Note: the PDK is modified. The flow below ran on ASAP7 with modified .lib files, in which the cells' delays, pin capacitances and power were randomly rescaled. The results are therefore not those of the original ASAP7. The other PDK files (.lef, .gds, wire RC) are unchanged.

--- config.mk ---
export PLATFORM = asap7
export DESIGN_NAME = fpu_cmd_sequencer
export DESIGN_NICKNAME = d
export VERILOG_FILES = /design/src/rtl/fpu_cmd_sequencer.sv
export SDC_FILE = /design/constraint.sdc
export NUM_CORES = 1
export LEC_CHECK = 0
export BUFFER_PORTS_ARGS = -buffer_cell BUFx2_ASAP7_75t_R
export CAP_MARGIN = 30
export CELL_PAD_IN_SITES_DETAIL_PLACEMENT = 0
export CELL_PAD_IN_SITES_GLOBAL_PLACEMENT = 2
export CORE_UTILIZATION = 40
export CORNER = WC
export DETAILED_ROUTE_END_ITERATION = 8
export GPL_TIMING_DRIVEN = 1
export PLACE_DENSITY = 0.93
export SLEW_MARGIN = 20
export SYNTH_ARGS = -nofsm -noshare
export SYNTH_HDL_FRONTEND = slang
export SYNTH_SLANG_ARGS = --single-unit
export WC_NLDM_LIB_FILES = /design/modified/asap7sc7p5t_AO_RVT_SS_nldm_211120.lib /design/modified/asap7sc7p5t_INVBUF_RVT_SS_nldm_220122.lib /design/modified/asap7sc7p5t_OA_RVT_SS_nldm_211120.lib /design/modified/asap7sc7p5t_SIMPLE_RVT_SS_nldm_211120.lib /design/modified/asap7sc7p5t_SEQ_RVT_SS_nldm_220123.lib
--- constraint.sdc ---
# times in ps, capacitances in fF
create_clock -name clk -period 4930 [get_ports clk]
set_clock_uncertainty 5 [all_clocks]
set_input_delay 986 -clock clk [delete_from_list [all_inputs] [get_ports clk]]
set_output_delay 986 -clock clk [all_outputs]
set_load 5 [all_outputs]
--- src/rtl/fpu_cmd_sequencer.sv ---
// Command FIFO and issue sequencer in front of a start/done floating-point ALU.
// Define FPU_SEQ_TIMEOUT_EN to enable the WAIT-state watchdog (alu_clr, rsp_err).
module fpu_cmd_sequencer #(
   parameter int DEPTH          = 4,
   parameter int TIMEOUT_CYCLES = 64
) (
   input  logic                       clk,
   input  logic                       reset,
   input  logic                       cmd_valid,
   output logic                       cmd_ready,
   input  logic [31:0]                cmd_a,
   input  logic [31:0]                cmd_b,
   input  logic [2:0]                 cmd_op,
   output logic                       rsp_valid,
   input  logic                       rsp_ready,
   output logic [31:0]                rsp_data,
   output logic                       rsp_err,
   output logic [31:0]                alu_inp1,
   output logic [31:0]                alu_inp2,
   output logic [2:0]                 alu_opt,
   output logic                       alu_start,
   output logic                       alu_clr,
   input  logic [31:0]                alu_out,
   input  logic                       alu_done,
   output logic                       busy,
   output logic [$clog2(DEPTH):0]     fifo_count
);

   localparam int AW = $clog2(DEPTH);
   localparam logic [AW:0] FULL = (AW+1)'(DEPTH);

   typedef enum logic [1:0] {IDLE, ISSUE, WAIT, RESP} state_t;

   typedef struct packed {
      logic [31:0] a;
      logic [31:0] b;
      logic [2:0]  op;
   } cmd_t;

   state_t        state;
   cmd_t          mem [DEPTH];
   cmd_t          head;
   logic [AW-1:0] wr_ptr;
   logic [AW-1:0] rd_ptr;
   logic [AW:0]   count;
   logic          push;
   logic          pop;
   logic          armed;

   assign cmd_ready  = (count != FULL);
   assign push       = cmd_valid & cmd_ready;
   assign pop        = (state == IDLE) && (count != '0);
   assign head       = mem[rd_ptr];
   assign busy       = (state != IDLE);
   assign fifo_count = count;

   // NOTE: storage array has no reset; only pointers and count define validity.
   always_ff @(posedge clk) begin
      if (push) mem[wr_ptr] <= '{a: cmd_a, b: cmd_b, op: cmd_op};
   end

   // Pointers wrap naturally because DEPTH is a power of two.
   always_ff @(posedge clk or posedge reset) begin
      if (reset) begin
         wr_ptr <= '0;
         rd_ptr <= '0;
         count  <= '0;
      end else begin
         if (push) wr_ptr <= wr_ptr + 1'b1;
         if (pop)  rd_ptr <= rd_ptr + 1'b1;
         unique case ({push, pop})
            2'b10:   count <= count + 1'b1;
            2'b01:   count <= count - 1'b1;
            default: count <= count;
         endcase
      end
   end

`ifdef FPU_SEQ_TIMEOUT_EN
   localparam int TW = $clog2(TIMEOUT_CYCLES + 1);
   localparam logic [TW-1:0] TO_LAST = TW'(TIMEOUT_CYCLES - 1);
   logic [TW-1:0] wd_cnt;
`else
   assign alu_clr = 1'b0;
   assign rsp_err = 1'b0;
`endif

   always_ff @(posedge clk or posedge reset) begin
      if (reset) begin
         state     <= IDLE;
         alu_inp1  <= '0;
         alu_inp2  <= '0;
         alu_opt   <= '0;
         alu_start <= 1'b0;
         rsp_valid <= 1'b0;
         rsp_data  <= '0;
         armed     <= 1'b0;
`ifdef FPU_SEQ_TIMEOUT_EN
         alu_clr   <= 1'b0;
         rsp_err   <= 1'b0;
         wd_cnt    <= '0;
`endif
      end else begin
         // NOTE: pulse outputs default low each cycle; a later assignment in the case wins.
         alu_start <= 1'b0;
`ifdef FPU_SEQ_TIMEOUT_EN
         alu_clr   <= 1'b0;
`endif
         unique case (state)
            IDLE: begin
               if (count != '0) begin
                  alu_inp1  <= head.a;
                  alu_inp2  <= head.b;
                  alu_opt   <= head.op;
                  alu_start <= 1'b1;
                  state     <= ISSUE;
               end
            end
            ISSUE: begin
               armed <= 1'b0;
               state <= WAIT;
`ifdef FPU_SEQ_TIMEOUT_EN
               wd_cnt <= '0;
`endif
            end
            WAIT: begin
               // A done level left over from the previous op must drop before it counts.
               if (!alu_done) armed <= 1'b1;
               if (alu_done && armed) begin
                  rsp_data  <= alu_out;
                  rsp_valid <= 1'b1;
                  state     <= RESP;
`ifdef FPU_SEQ_TIMEOUT_EN
                  rsp_err   <= 1'b0;
               end else if (wd_cnt == TO_LAST) begin
                  alu_clr   <= 1'b1;
                  rsp_data  <= 32'h7FC0_0000;
                  rsp_err   <= 1'b1;
                  rsp_valid <= 1'b1;
                  state     <= RESP;
               end else begin
                  wd_cnt <= wd_cnt + 1'b1;
`endif
               end
            end
            RESP: begin
               if (rsp_ready) begin
                  rsp_valid <= 1'b0;
                  state     <= IDLE;
               end
            end
            default: state <= IDLE;
         endcase
      end
   end

endmodule

--- asap7_excerpts/config.mk ---
# From asap7/config.mk (excerpt)
# A value set with ?= is a default, which the design's own settings replace.
export DONT_USE_CELLS          = *x1p*_ASAP7* *xp*_ASAP7*
export DONT_USE_CELLS          += SDF* ICG*
export IO_PLACER_H             ?= M4
export IO_PLACER_V             ?= M5
export MIN_ROUTING_LAYER       ?= M2
export MIN_CLK_ROUTING_LAYER   ?= M4
export MAX_ROUTING_LAYER       ?= M7
--- asap7_excerpts/tech.lef ---
# From asap7/lef/asap7_tech_1x_201209.lef (excerpt)
LAYER M1
  TYPE ROUTING ;
  DIRECTION VERTICAL ;
  PITCH 0.036 ;
  WIDTH 0.018 ;
END M1
LAYER M2
  TYPE ROUTING ;
  DIRECTION HORIZONTAL ;
  WIDTH 0.018 ;
  PITCH 0.045 0.036 ;
END M2
LAYER M3
  TYPE ROUTING ;
  DIRECTION VERTICAL ;
  PITCH 0.036 ;
  WIDTH 0.018 ;
END M3
LAYER M4
  TYPE ROUTING ;
  DIRECTION HORIZONTAL ;
  PITCH 0.048 ;
  WIDTH 0.024 ;
END M4
LAYER M5
  TYPE ROUTING ;
  DIRECTION VERTICAL ;
  PITCH 0.048 ;
  WIDTH 0.024 ;
END M5
LAYER M6
  TYPE ROUTING ;
  DIRECTION HORIZONTAL ;
  PITCH 0.064 ;
  WIDTH 0.032 ;
END M6
LAYER M7
  TYPE ROUTING ;
  DIRECTION VERTICAL ;
  PITCH 0.064 ;
  WIDTH 0.032 ;
  TYPE ROUTING ;
  DIRECTION VERTICAL ;
END M7
# From asap7/lef/asap7sc7p5t_28_R_1x_220121a.lef (excerpt)
SITE asap7sc7p5t
  CLASS CORE ;
  SIZE 0.054 BY 0.270 ;
END asap7sc7p5t
--- asap7_excerpts/setRC.tcl ---
# From asap7/setRC.tcl (excerpt)
# kohm/um and fF/um, for estimates until the routed wires are extracted.
set_layer_rc -layer M2 -resistance 4.62311E-02 -capacitance 1.84542E-01
set_layer_rc -layer M3 -resistance 3.63251E-02 -capacitance 1.53955E-01
set_layer_rc -layer M4 -resistance 2.03083E-02 -capacitance 1.89434E-01
set_layer_rc -layer M5 -resistance 1.93005E-02 -capacitance 1.71593E-01
set_layer_rc -layer M6 -resistance 1.18619E-02 -capacitance 1.76146E-01
set_layer_rc -layer M7 -resistance 1.25311E-02 -capacitance 1.47030E-01
set_wire_rc -signal -resistance 3.23151E-02 -capacitance 1.73323E-01
set_wire_rc -clock -resistance 5.13971E-02 -capacitance 1.44549E-01
--- asap7_excerpts/modified/cells.lib ---
/* modified .lib (not the original values) */
/* Excerpt of the modified library that the flow read. Cells: for some kinds of gate, the type with
   the most instances after synthesis. It also covers part of the worst setup path after synthesis.
   Some of that path's arcs have their delay table, with only the index points near the path's slews
   and loads. The other tables are samples, cut to their first index points. All files have the
   units and conditions of the first. Everything else is left out. */
/* /design/modified/asap7sc7p5t_AO_RVT_SS_nldm_211120.lib (modified) */
library (asap7sc7p5t_AO_RVT_SS_nldm_211120) {
  delay_model : table_lookup;
  capacitive_load_unit (1,ff);
  leakage_power_unit : "1pW";
  time_unit : "1ps";
  voltage_unit : "1V";
  nom_voltage : 0.63;
  lu_table_template (delay_template_7x7_x1) {
    variable_1 : input_net_transition;
    variable_2 : total_output_net_capacitance;
  }
  power_lut_template (power_template_7x7_x1) {
    variable_1 : input_transition_time;
    variable_2 : total_output_net_capacitance;
  }
  cell (AO21x1_ASAP7_75t_R) {
    area : 0.08748;
    leakage_power () {
      value : 1276.46;
    }
    pin (Y) {
      direction : output;
      function : "(A1 * A2) + (B)";
      timing () {
        related_pin : "A1";
        timing_sense : positive_unate;
        timing_type : combinational;
        cell_rise (delay_template_7x7_x1) {
          index_1 ("5, 10");
          index_2 ("0.72, 1.44, 2.88");
          values ( \
            "36.5503, 44.3279, 58.6574", \
            "38.4207, 46.203, 60.5304" \
          );
        }
      }
      internal_power () {
        related_pin : "B";
        when : "(!A1 * !A2)";
        rise_power (power_template_7x7_x1) {
          index_1 ("5, 10");
          index_2 ("0.72, 1.44");
          values ( \
            "0.0809161, 0.0835705", \
            "0.0785722, 0.0813293" \
          );
        }
      }
    }
    pin (A1) {
      direction : input;
      capacitance : 0.499071;
    }
    pin (A2) {
      direction : input;
      capacitance : 0.512404;
    }
    pin (B) {
      direction : input;
      capacitance : 0.513267;
    }
  }
}
/* /design/modified/asap7sc7p5t_INVBUF_RVT_SS_nldm_220122.lib (modified) */
library (asap7sc7p5t_INVBUF_RVT_SS_nldm_211120) {
  lu_table_template (delay_template_7x7_x1) {
    variable_1 : input_net_transition;
    variable_2 : total_output_net_capacitance;
  }
  cell (BUFx2_ASAP7_75t_R) {
    area : 0.0729;
    leakage_power () {
      value : 1433.28;
    }
    pin (Y) {
      direction : output;
      function : "A";
      timing () {
        related_pin : "A";
        timing_sense : positive_unate;
        timing_type : combinational;
        cell_rise (delay_template_7x7_x1) {
          index_1 ("20, 40, 80, 160");
          index_2 ("2.88, 5.76, 11.52");
          values ( \
            "43.2596, 55.1531, 78.1419", \
            "51.655, 63.5595, 86.4451", \
            "64.3739, 76.4344, 99.4814", \
            "82.0494, 94.2016, 117.388" \
          );
        }
      }
    }
    pin (A) {
      direction : input;
      capacitance : 0.673645;
    }
  }
  cell (INVx1_ASAP7_75t_R) {
    area : 0.04374;
    leakage_power () {
      value : 516.225;
    }
    pin (Y) {
      direction : output;
      function : "!A";
      timing () {
        related_pin : "A";
        timing_sense : negative_unate;
        timing_type : combinational;
        cell_fall (delay_template_7x7_x1) {
          index_1 ("40, 80");
          index_2 ("5.76, 11.52");
          values ( \
            "77.5245, 124.432", \
            "103.671, 151.016" \
          );
        }
      }
    }
    pin (A) {
      direction : input;
      capacitance : 0.821848;
    }
  }
}
/* /design/modified/asap7sc7p5t_OA_RVT_SS_nldm_211120.lib (modified) */
library (asap7sc7p5t_OA_RVT_SS_nldm_211120) {
  lu_table_template (delay_template_7x7_x1) {
    variable_1 : input_net_transition;
    variable_2 : total_output_net_capacitance;
  }
  power_lut_template (power_template_7x7_x1) {
    variable_1 : input_transition_time;
    variable_2 : total_output_net_capacitance;
  }
  cell (OA211x2_ASAP7_75t_R) {
    area : 0.11664;
    leakage_power () {
      value : 2850.79;
    }
    pin (Y) {
      direction : output;
      function : "(A1 * B * C) + (A2 * B * C)";
      timing () {
        related_pin : "A1";
        timing_sense : positive_unate;
        timing_type : combinational;
        cell_rise (delay_template_7x7_x1) {
          index_1 ("5, 10, 20");
          index_2 ("1.44, 2.88");
          values ( \
            "43.8873, 51.4557", \
            "45.4968, 53.0467", \
            "48.9319, 56.5038" \
          );
        }
      }
      internal_power () {
        related_pin : "C";
        when : "(!A1 * A2 * B)";
        rise_power (power_template_7x7_x1) {
          index_1 ("5, 10");
          index_2 ("1.44, 2.88");
          values ( \
            "0.1269, 0.130225", \
            "0.126303, 0.129638" \
          );
        }
      }
    }
    pin (A1) {
      direction : input;
      capacitance : 0.515871;
    }
    pin (A2) {
      direction : input;
      capacitance : 0.548799;
    }
    pin (B) {
      direction : input;
      capacitance : 0.416034;
    }
    pin (C) {
      direction : input;
      capacitance : 0.427678;
    }
  }
}
/* /design/modified/asap7sc7p5t_SIMPLE_RVT_SS_nldm_211120.lib (modified) */
library (asap7sc7p5t_SIMPLE_RVT_SS_nldm_211120) {
  lu_table_template (delay_template_7x7_x1) {
    variable_1 : input_net_transition;
    variable_2 : total_output_net_capacitance;
  }
  cell (AND3x1_ASAP7_75t_R) {
    area : 0.08748;
    leakage_power () {
      value : 1191.16;
    }
    pin (Y) {
      direction : output;
      function : "(A * B * C)";
      timing () {
        related_pin : "A";
        timing_sense : positive_unate;
        timing_type : combinational;
        cell_rise (delay_template_7x7_x1) {
          index_1 ("5, 10");
          index_2 ("0.72, 1.44, 2.88");
          values ( \
            "31.0685, 36.7203, 46.5253", \
            "32.2412, 37.8597, 47.6928" \
          );
        }
      }
    }
    pin (A) {
      direction : input;
      capacitance : 0.614508;
    }
    pin (B) {
      direction : input;
      capacitance : 0.572469;
    }
    pin (C) {
      direction : input;
      capacitance : 0.571584;
    }
  }
  cell (NAND2x1_ASAP7_75t_R) {
    area : 0.08748;
    leakage_power () {
      value : 1509.45;
    }
    pin (Y) {
      direction : output;
      function : "(!A) + (!B)";
      timing () {
        related_pin : "A";
        timing_sense : negative_unate;
        timing_type : combinational;
        cell_rise (delay_template_7x7_x1) {
          index_1 ("80, 160, 320");
          index_2 ("1.44, 2.88, 5.76, 11.52");
          values ( \
            "61.6279, 78.8526, 105.963, 157.896", \
            "83.862, 107.284, 144.07, 200.334", \
            "114.481, 146.842, 196.82, 273.753" \
          );
        }
      }
    }
    pin (A) {
      direction : input;
      capacitance : 1.13763;
    }
    pin (B) {
      direction : input;
      capacitance : 1.13707;
    }
  }
  cell (NOR2x1_ASAP7_75t_R) {
    area : 0.08748;
    leakage_power () {
      value : 1041.45;
    }
    pin (Y) {
      direction : output;
      function : "(!A * !B)";
      timing () {
        related_pin : "A";
        timing_sense : negative_unate;
        timing_type : combinational;
        cell_rise (delay_template_7x7_x1) {
          index_1 ("5, 10, 20");
          index_2 ("0.72, 1.44");
          values ( \
            "18.9648, 25.2889", \
            "21.1844, 27.5555", \
            "25.027, 31.4456" \
          );
        }
      }
    }
    pin (A) {
      direction : input;
      capacitance : 0.987215;
    }
    pin (B) {
      direction : input;
      capacitance : 1.00344;
    }
  }
  cell (OR3x1_ASAP7_75t_R) {
    area : 0.08748;
    leakage_power () {
      value : 937.357;
    }
    pin (Y) {
      direction : output;
      function : "(A) + (B) + (C)";
      timing () {
        related_pin : "A";
        timing_sense : positive_unate;
        timing_type : combinational;
        cell_rise (delay_template_7x7_x1) {
          index_1 ("5, 10, 20");
          index_2 ("0.72, 1.44, 2.88");
          values ( \
            "20.7909, 26.0579, 36.1507", \
            "22.6757, 27.9687, 38.109", \
            "26.4345, 31.6994, 41.7245" \
          );
        }
      }
    }
    pin (A) {
      direction : input;
      capacitance : 0.708441;
    }
    pin (B) {
      direction : input;
      capacitance : 0.659065;
    }
    pin (C) {
      direction : input;
      capacitance : 0.659737;
    }
  }
  cell (TIEHIx1_ASAP7_75t_R) {
    area : 0.04374;
    leakage_power () {
      value : 1.10595;
    }
    pin (H) {
      direction : output;
      function : "1";
    }
  }
  cell (XNOR2x2_ASAP7_75t_R) {
    area : 0.16038;
    leakage_power () {
      value : 2951.96;
    }
    pin (Y) {
      direction : output;
      function : "(A * B) + (!A * !B)";
      timing () {
        related_pin : "A";
        timing_sense : positive_unate;
        timing_type : combinational;
        when : "B";
        cell_rise (delay_template_7x7_x1) {
          index_1 ("5, 10, 20");
          index_2 ("1.44, 2.88, 5.76");
          values ( \
            "33.8372, 40.0819, 50.8716", \
            "35.2415, 41.4883, 52.2791", \
            "38.0092, 44.2446, 55.0387" \
          );
        }
      }
    }
    pin (A) {
      direction : input;
      capacitance : 1.01045;
    }
    pin (B) {
      direction : input;
      capacitance : 0.961846;
    }
  }
}
/* /design/modified/asap7sc7p5t_SEQ_RVT_SS_nldm_220123.lib (modified) */
library (asap7sc7p5t_SEQ_RVT_SS_nldm_220123) {
  lu_table_template (delay_template_7x7) {
    variable_1 : input_net_transition;
    variable_2 : total_output_net_capacitance;
  }
  power_lut_template (passive_power_template_7x1) {
    variable_1 : input_transition_time;
  }
  cell (DFFASRHQNx1_ASAP7_75t_R) {
    area : 0.37908;
    pin (QN) {
      direction : output;
      function : "IQN";
      timing () {
        related_pin : "CLK";
        timing_sense : non_unate;
        timing_type : rising_edge;
        cell_rise (delay_template_7x7) {
          index_1 ("5, 10");
          index_2 ("0.72, 1.44, 2.88");
          values ( \
            "114.625, 126.984, 147.477", \
            "117.425, 129.806, 150.293" \
          );
        }
      }
    }
    pin (CLK) {
      direction : input;
      capacitance : 0.611915;
    }
    pin (D) {
      direction : input;
      capacitance : 0.744214;
    }
    pin (RESETN) {
      direction : input;
      capacitance : 0.992675;
    }
    pin (SETN) {
      direction : input;
      capacitance : 1.44724;
    }
    ff (IQN,IQNN) {
      clear : "!SETN";
      clocked_on : "CLK";
      next_state : "!D";
      preset : "!RESETN";
    }
  }
  cell (DFFHQNx1_ASAP7_75t_R) {
    area : 0.2916;
    leakage_power () {
      value : 2864.9;
    }
    pin (QN) {
      direction : output;
      function : "IQN";
    }
    pin (CLK) {
      direction : input;
      capacitance : 0.62976;
      internal_power () {
        when : "(!D * !QN)";
        fall_power (passive_power_template_7x1) {
          index_1 ("5, 10, 20");
          values ( \
            "0.28432, 0.282995, 0.280414" \
          );
        }
      }
    }
    pin (D) {
      direction : input;
      capacitance : 0.739864;
    }
    ff (IQN,IQNN) {
      clocked_on : "CLK";
      next_state : "!D";
    }
  }
}
(results with the modified .lib)
* The excerpt's cells in the synthesized netlist
** Cells by type
- DFFHQNx1 :: number 268, area 78.149 µm²
- INVx1 :: number 245, area 10.716 µm²
- AO21x1 :: number 222, area 19.421 µm²
- NAND2x1 :: number 171, area 14.959 µm²
- OA211x2 :: number 140, area 16.330 µm²
- NOR2x1 :: number 135, area 11.810 µm²
- DFFASRHQNx1 :: number 111, area 42.078 µm²
- BUFx2 :: number 75, area 5.468 µm²
- OR3x1 :: number 71, area 6.211 µm²
- AND3x1 :: number 68, area 5.949 µm²
- XNOR2x2 :: number 5, area 0.802 µm²
- TIEHIx1 :: number 1, area 0.044 µm²
- types not in the excerpt (16) :: number 303, area 32.615 µm²
- total :: number 1815, area 244.550 µm²

* Worst setup path after synthesis, arc by arc
Ideal clock, no wire load.
** Start of the path
- Path kind :: reg-to-output
- Launch clock arrival :: 0.0 ps
** Arcs
- DFFASRHQNx1 :: timing arc CLK -> QN, edges rise -> rise, input slew 0.0 ps, load capacitance 0.67 fF, arc delay 111.0 ps, output arrival 111.0 ps
- BUFx2 :: timing arc A -> Y, edges rise -> rise, input slew 44.4 ps, load capacitance 6.52 fF, arc delay 68.0 ps, output arrival 179.0 ps
- INVx1 :: timing arc A -> Y, edges rise -> fall, input slew 63.8 ps, load capacitance 7.07 fF, arc delay 103.8 ps, output arrival 282.8 ps
- NAND2x1 :: timing arc A -> Y, edges fall -> rise, input slew 133.7 ps, load capacitance 5.00 fF, arc delay 122.7 ps, output arrival 405.5 ps
** At the end point
- Data arrival time :: 405.5 ps
- Required time :: 3939.0 ps
- Setup slack :: 3533.5 ps

(results with the modified .lib)
==> impl_metrics.json <==
{
  "grt_pass1_wl_um": 7890,
  "tns_ps": 0,
  "antennaDiodeCount": 0,
  "synth_fa_ha_area_share_pct": 0,
  "fmax_mhz": 602,
  "ys_async_sr_fraction_pct": 29.3,
  "p_sw_share_pct": 46.0,
  "coreArea_um2": 606,
  "gr-total-overflow": 0,
  "rsz0062_at_grt": "false",
  "tritoncts": "done",
  "synth_compound_area_share_pct": 24.2,
  "worst_r2r_path_depth": 7,
  "hpwl_um": 3250,
  "synth-xor-area-share_pct": 0.328,
  "fin_crit_ps": 1660,
  "internal-power_mw": 0.193,
  "viasPerCell": 7.18,
  "clockBufferDepth": 3,
  "clk_pin_slew_ps": 38,
  "synth_area_um2": 245,
  "die_y_um": 26.7,
  "numCtsBuffers": 21,
  "drtIter0Drc": 377,
  "synthSimpleGateAreaFrac_pct": 16.4,
  "syn_to_final_growth_pct": 12.1,
  "drt_wl_total_um": 5170,
  "synth-seq-area-share_pct": 49.2,
  "wl_per_cell_um": 2.29,
  "slew-limit-headroom_pct": 24.4,
  "holdWs_ps": 156,
  "initial_core_util_pct": 40.3,
  "clkPwrFrac_pct": 15.5,
  "cts-root-buf": "BUFx8",
  "first_global_vias": 14900,
  "avgSynthCellArea_um2": 0.135,
  "crit_type": "flop to primary output",
  "track_usage_pct": 8.52,
  "power_density_nw_per_um2": 1320,
  "arrival_ps": 669,
  "synth_ff_type": "DFFHQNx1",
  "ys_types": 28,
  "insertion_delay_ps": 186,
  "holdPathStages": 2,
  "die_w_um": 26.7,
  "layout.nets": 2169,
  "leakagePower_nw": 2620,
  "syn_inst": 1815,
  "cp-start-kind": "flop",
  "io_buffers": 209,
  "setup_violations": 0,
  "gp_congestion": 0.543,
  "drive_gt1_share_pct": 29.1,
  "ctsResizeCount": 0,
  "ant_nets": 0,
  "cts_num_sinks": 379,
  "io_pins": 212,
  "postCtsSetupBuffers": 0,
  "pre_cts_slack_ps": 3380,
  "p_switching_mw": 0.166,
  "drc": 0,
  "first_pass_iters": 4,
  "seqPwrFrac_pct": 31.2,
  "cp.required_ps": 3939,
  "layout_common_cells": "DFFHQNx1, INVx1, AO21x1",
  "finalMaxSlewViolations": 0,
  "cp-end-kind": "primary output",
  "fin_ws_ps": 3270,
  "hold_violations": 0,
  "grt_max_degree": 104,
  "ys_ff_latch": 379,
  "synth_comb_area_leader": "compound AO/OA/AOI/OAI gates",
  "yosysWarnings": 1,
  "min_period_over_period_pct": 33.7,
  "ir_worst_vdd_v": 0.000455,
  "cap_violations": 0,
  "status": "complete, no violations",
  "worst_pin_slew_ps": 242,
  "crit_path_max_fanout": 9,
  "p_comb_share_pct": 53.3,
  "postCtsHoldBufs": 0,
  "htree_num_levels": 1,
  "layout_commonest_cell": "DFFHQNx1",
  "holdCritPathClass": "flop to flop",
  "num_rows": 91,
  "die_area_um2": 714,
  "via_count": 16200
}
sequential cells by signal, summed over array words and instances, names as in the netlist:
register / count
wr_ptr: 2
rsp_data: 32
alu_inp2: 32
armed: 1
rsp_valid: 1
state: 2
mem: 268
alu_opt: 3
rd_ptr: 2
fifo_count: 3
alu_inp1: 32
alu_start: 1
critical path, cell delays in order, from the launching register on:
cell	delay [ps]
DFFASRHQNx1	217
INVx1	124
NAND2x1	67
BUFx2	75
area by class of cell:
type / count / area (um2)
inverters: 248 / 11.2
clock inverters: 11 / 1.08
multi-input cells: 1043 / 100
well taps: 182 / 5.31
clock buffers: 27 / 7.26
tie cells: 113 / 4.94
fillers: 2986 / 332
repair buffers: 259 / 23.9
flip-flops and latches: 379 / 120
through the flow:
| stage | std cells | utilization [%] | area, um2 | total power, mW |
|---|---|---|---|---|
| 2_1_floorplan | 1926 | - | 249 | 0.278 |
| 3_3_place_gp | 2196 | 42.8 | 260 | 0.299 |
| 3_5_place_dp | 2202 | 43.0 | 261 | 0.302 |
| 4_1_cts | 2240 | 44.4 | 269 | 0.358 |
| 5_1_grt | 2262 | 45.2 | 274 | 0.377 |
| 6_report | 2262 | 45.2 | 274 | 0.362 |
cell families (layout without fill, tap and decap cells):
group / count (synthesis) / count (layout)
AND/OR/NAND/NOR: 456 / 456
AO/OA/AOI/OAI: 582 / 582
buffers and inverters: 391 / 545
other: 2 / 113
XOR/XNOR: 5 / 5
flip-flops: 379 / 379
final timing paths:
check | slack (ps) | to | from
setup reg to reg | 4089 | mem[0][37] | wr_ptr[1]
setup / recovery | 3270 | cmd_ready | fifo_count[2]
max in group asynchronous | 3861 | alu_inp1[30] | reset
min in group asynchronous | 824 | alu_inp1[0] | reset
hold reg to reg | 156 | rsp_data[6] | rsp_data[6]
hold / removal | 156 | rsp_data[6] | rsp_data[6]
per-layer routing:
metal	share of wire, %	GRT usage (%)	up-vias	routed length, um
M7	0	0	-	0
M6	0	0	0	0
M5	3.6	1.95	0	188
M4	8.5	2.37	126	441
M3	45	16.5	741	2350
M2	42	21.0	9045	2190
M1	-	-	6319	-
synthesized netlist by cell type, types with 2 or more instances:
cell type	n	share of area (%)
AND3x1	68	2.4
INVx1	245	4.4
NAND2x2	3	0.18
OR4x1	2	0.083
NOR2x1	135	4.8
OA211x2	140	6.7
NAND2x1	171	6.1
INVx2	2	0.048
AND2x2	5	0.18
OA21x2	100	4.2
DFFHQNx1	268	32
AOI21x1	67	3.2
OR3x1	71	2.5
BUFx3	39	1.4
BUFx6f	10	0.60
BUFx4f	15	0.72
AO21x1	222	7.9
BUFx2	75	2.2
BUFx12f	4	0.43
DFFASRHQNx1	111	17
AO21x2	50	2.1
XNOR2x2	5	0.33
OAI21x1	2	0.095
power groups by stage:
| stage | clock network (mW) | registers, mW | logic (mW) |
|---|---|---|---|
| finish | 0.0560 | 0.113 | 0.193 |
| global route | 0.0587 | 0.115 | 0.203 |
| CTS | 0.0568 | 0.113 | 0.188 |
| detailed placement | 0 | 0.115 | 0.187 |
| global placement | 0 | 0.114 | 0.184 |
| floorplan | 0 | 0.113 | 0.165 |
Power figures use the tool's default switching activity.
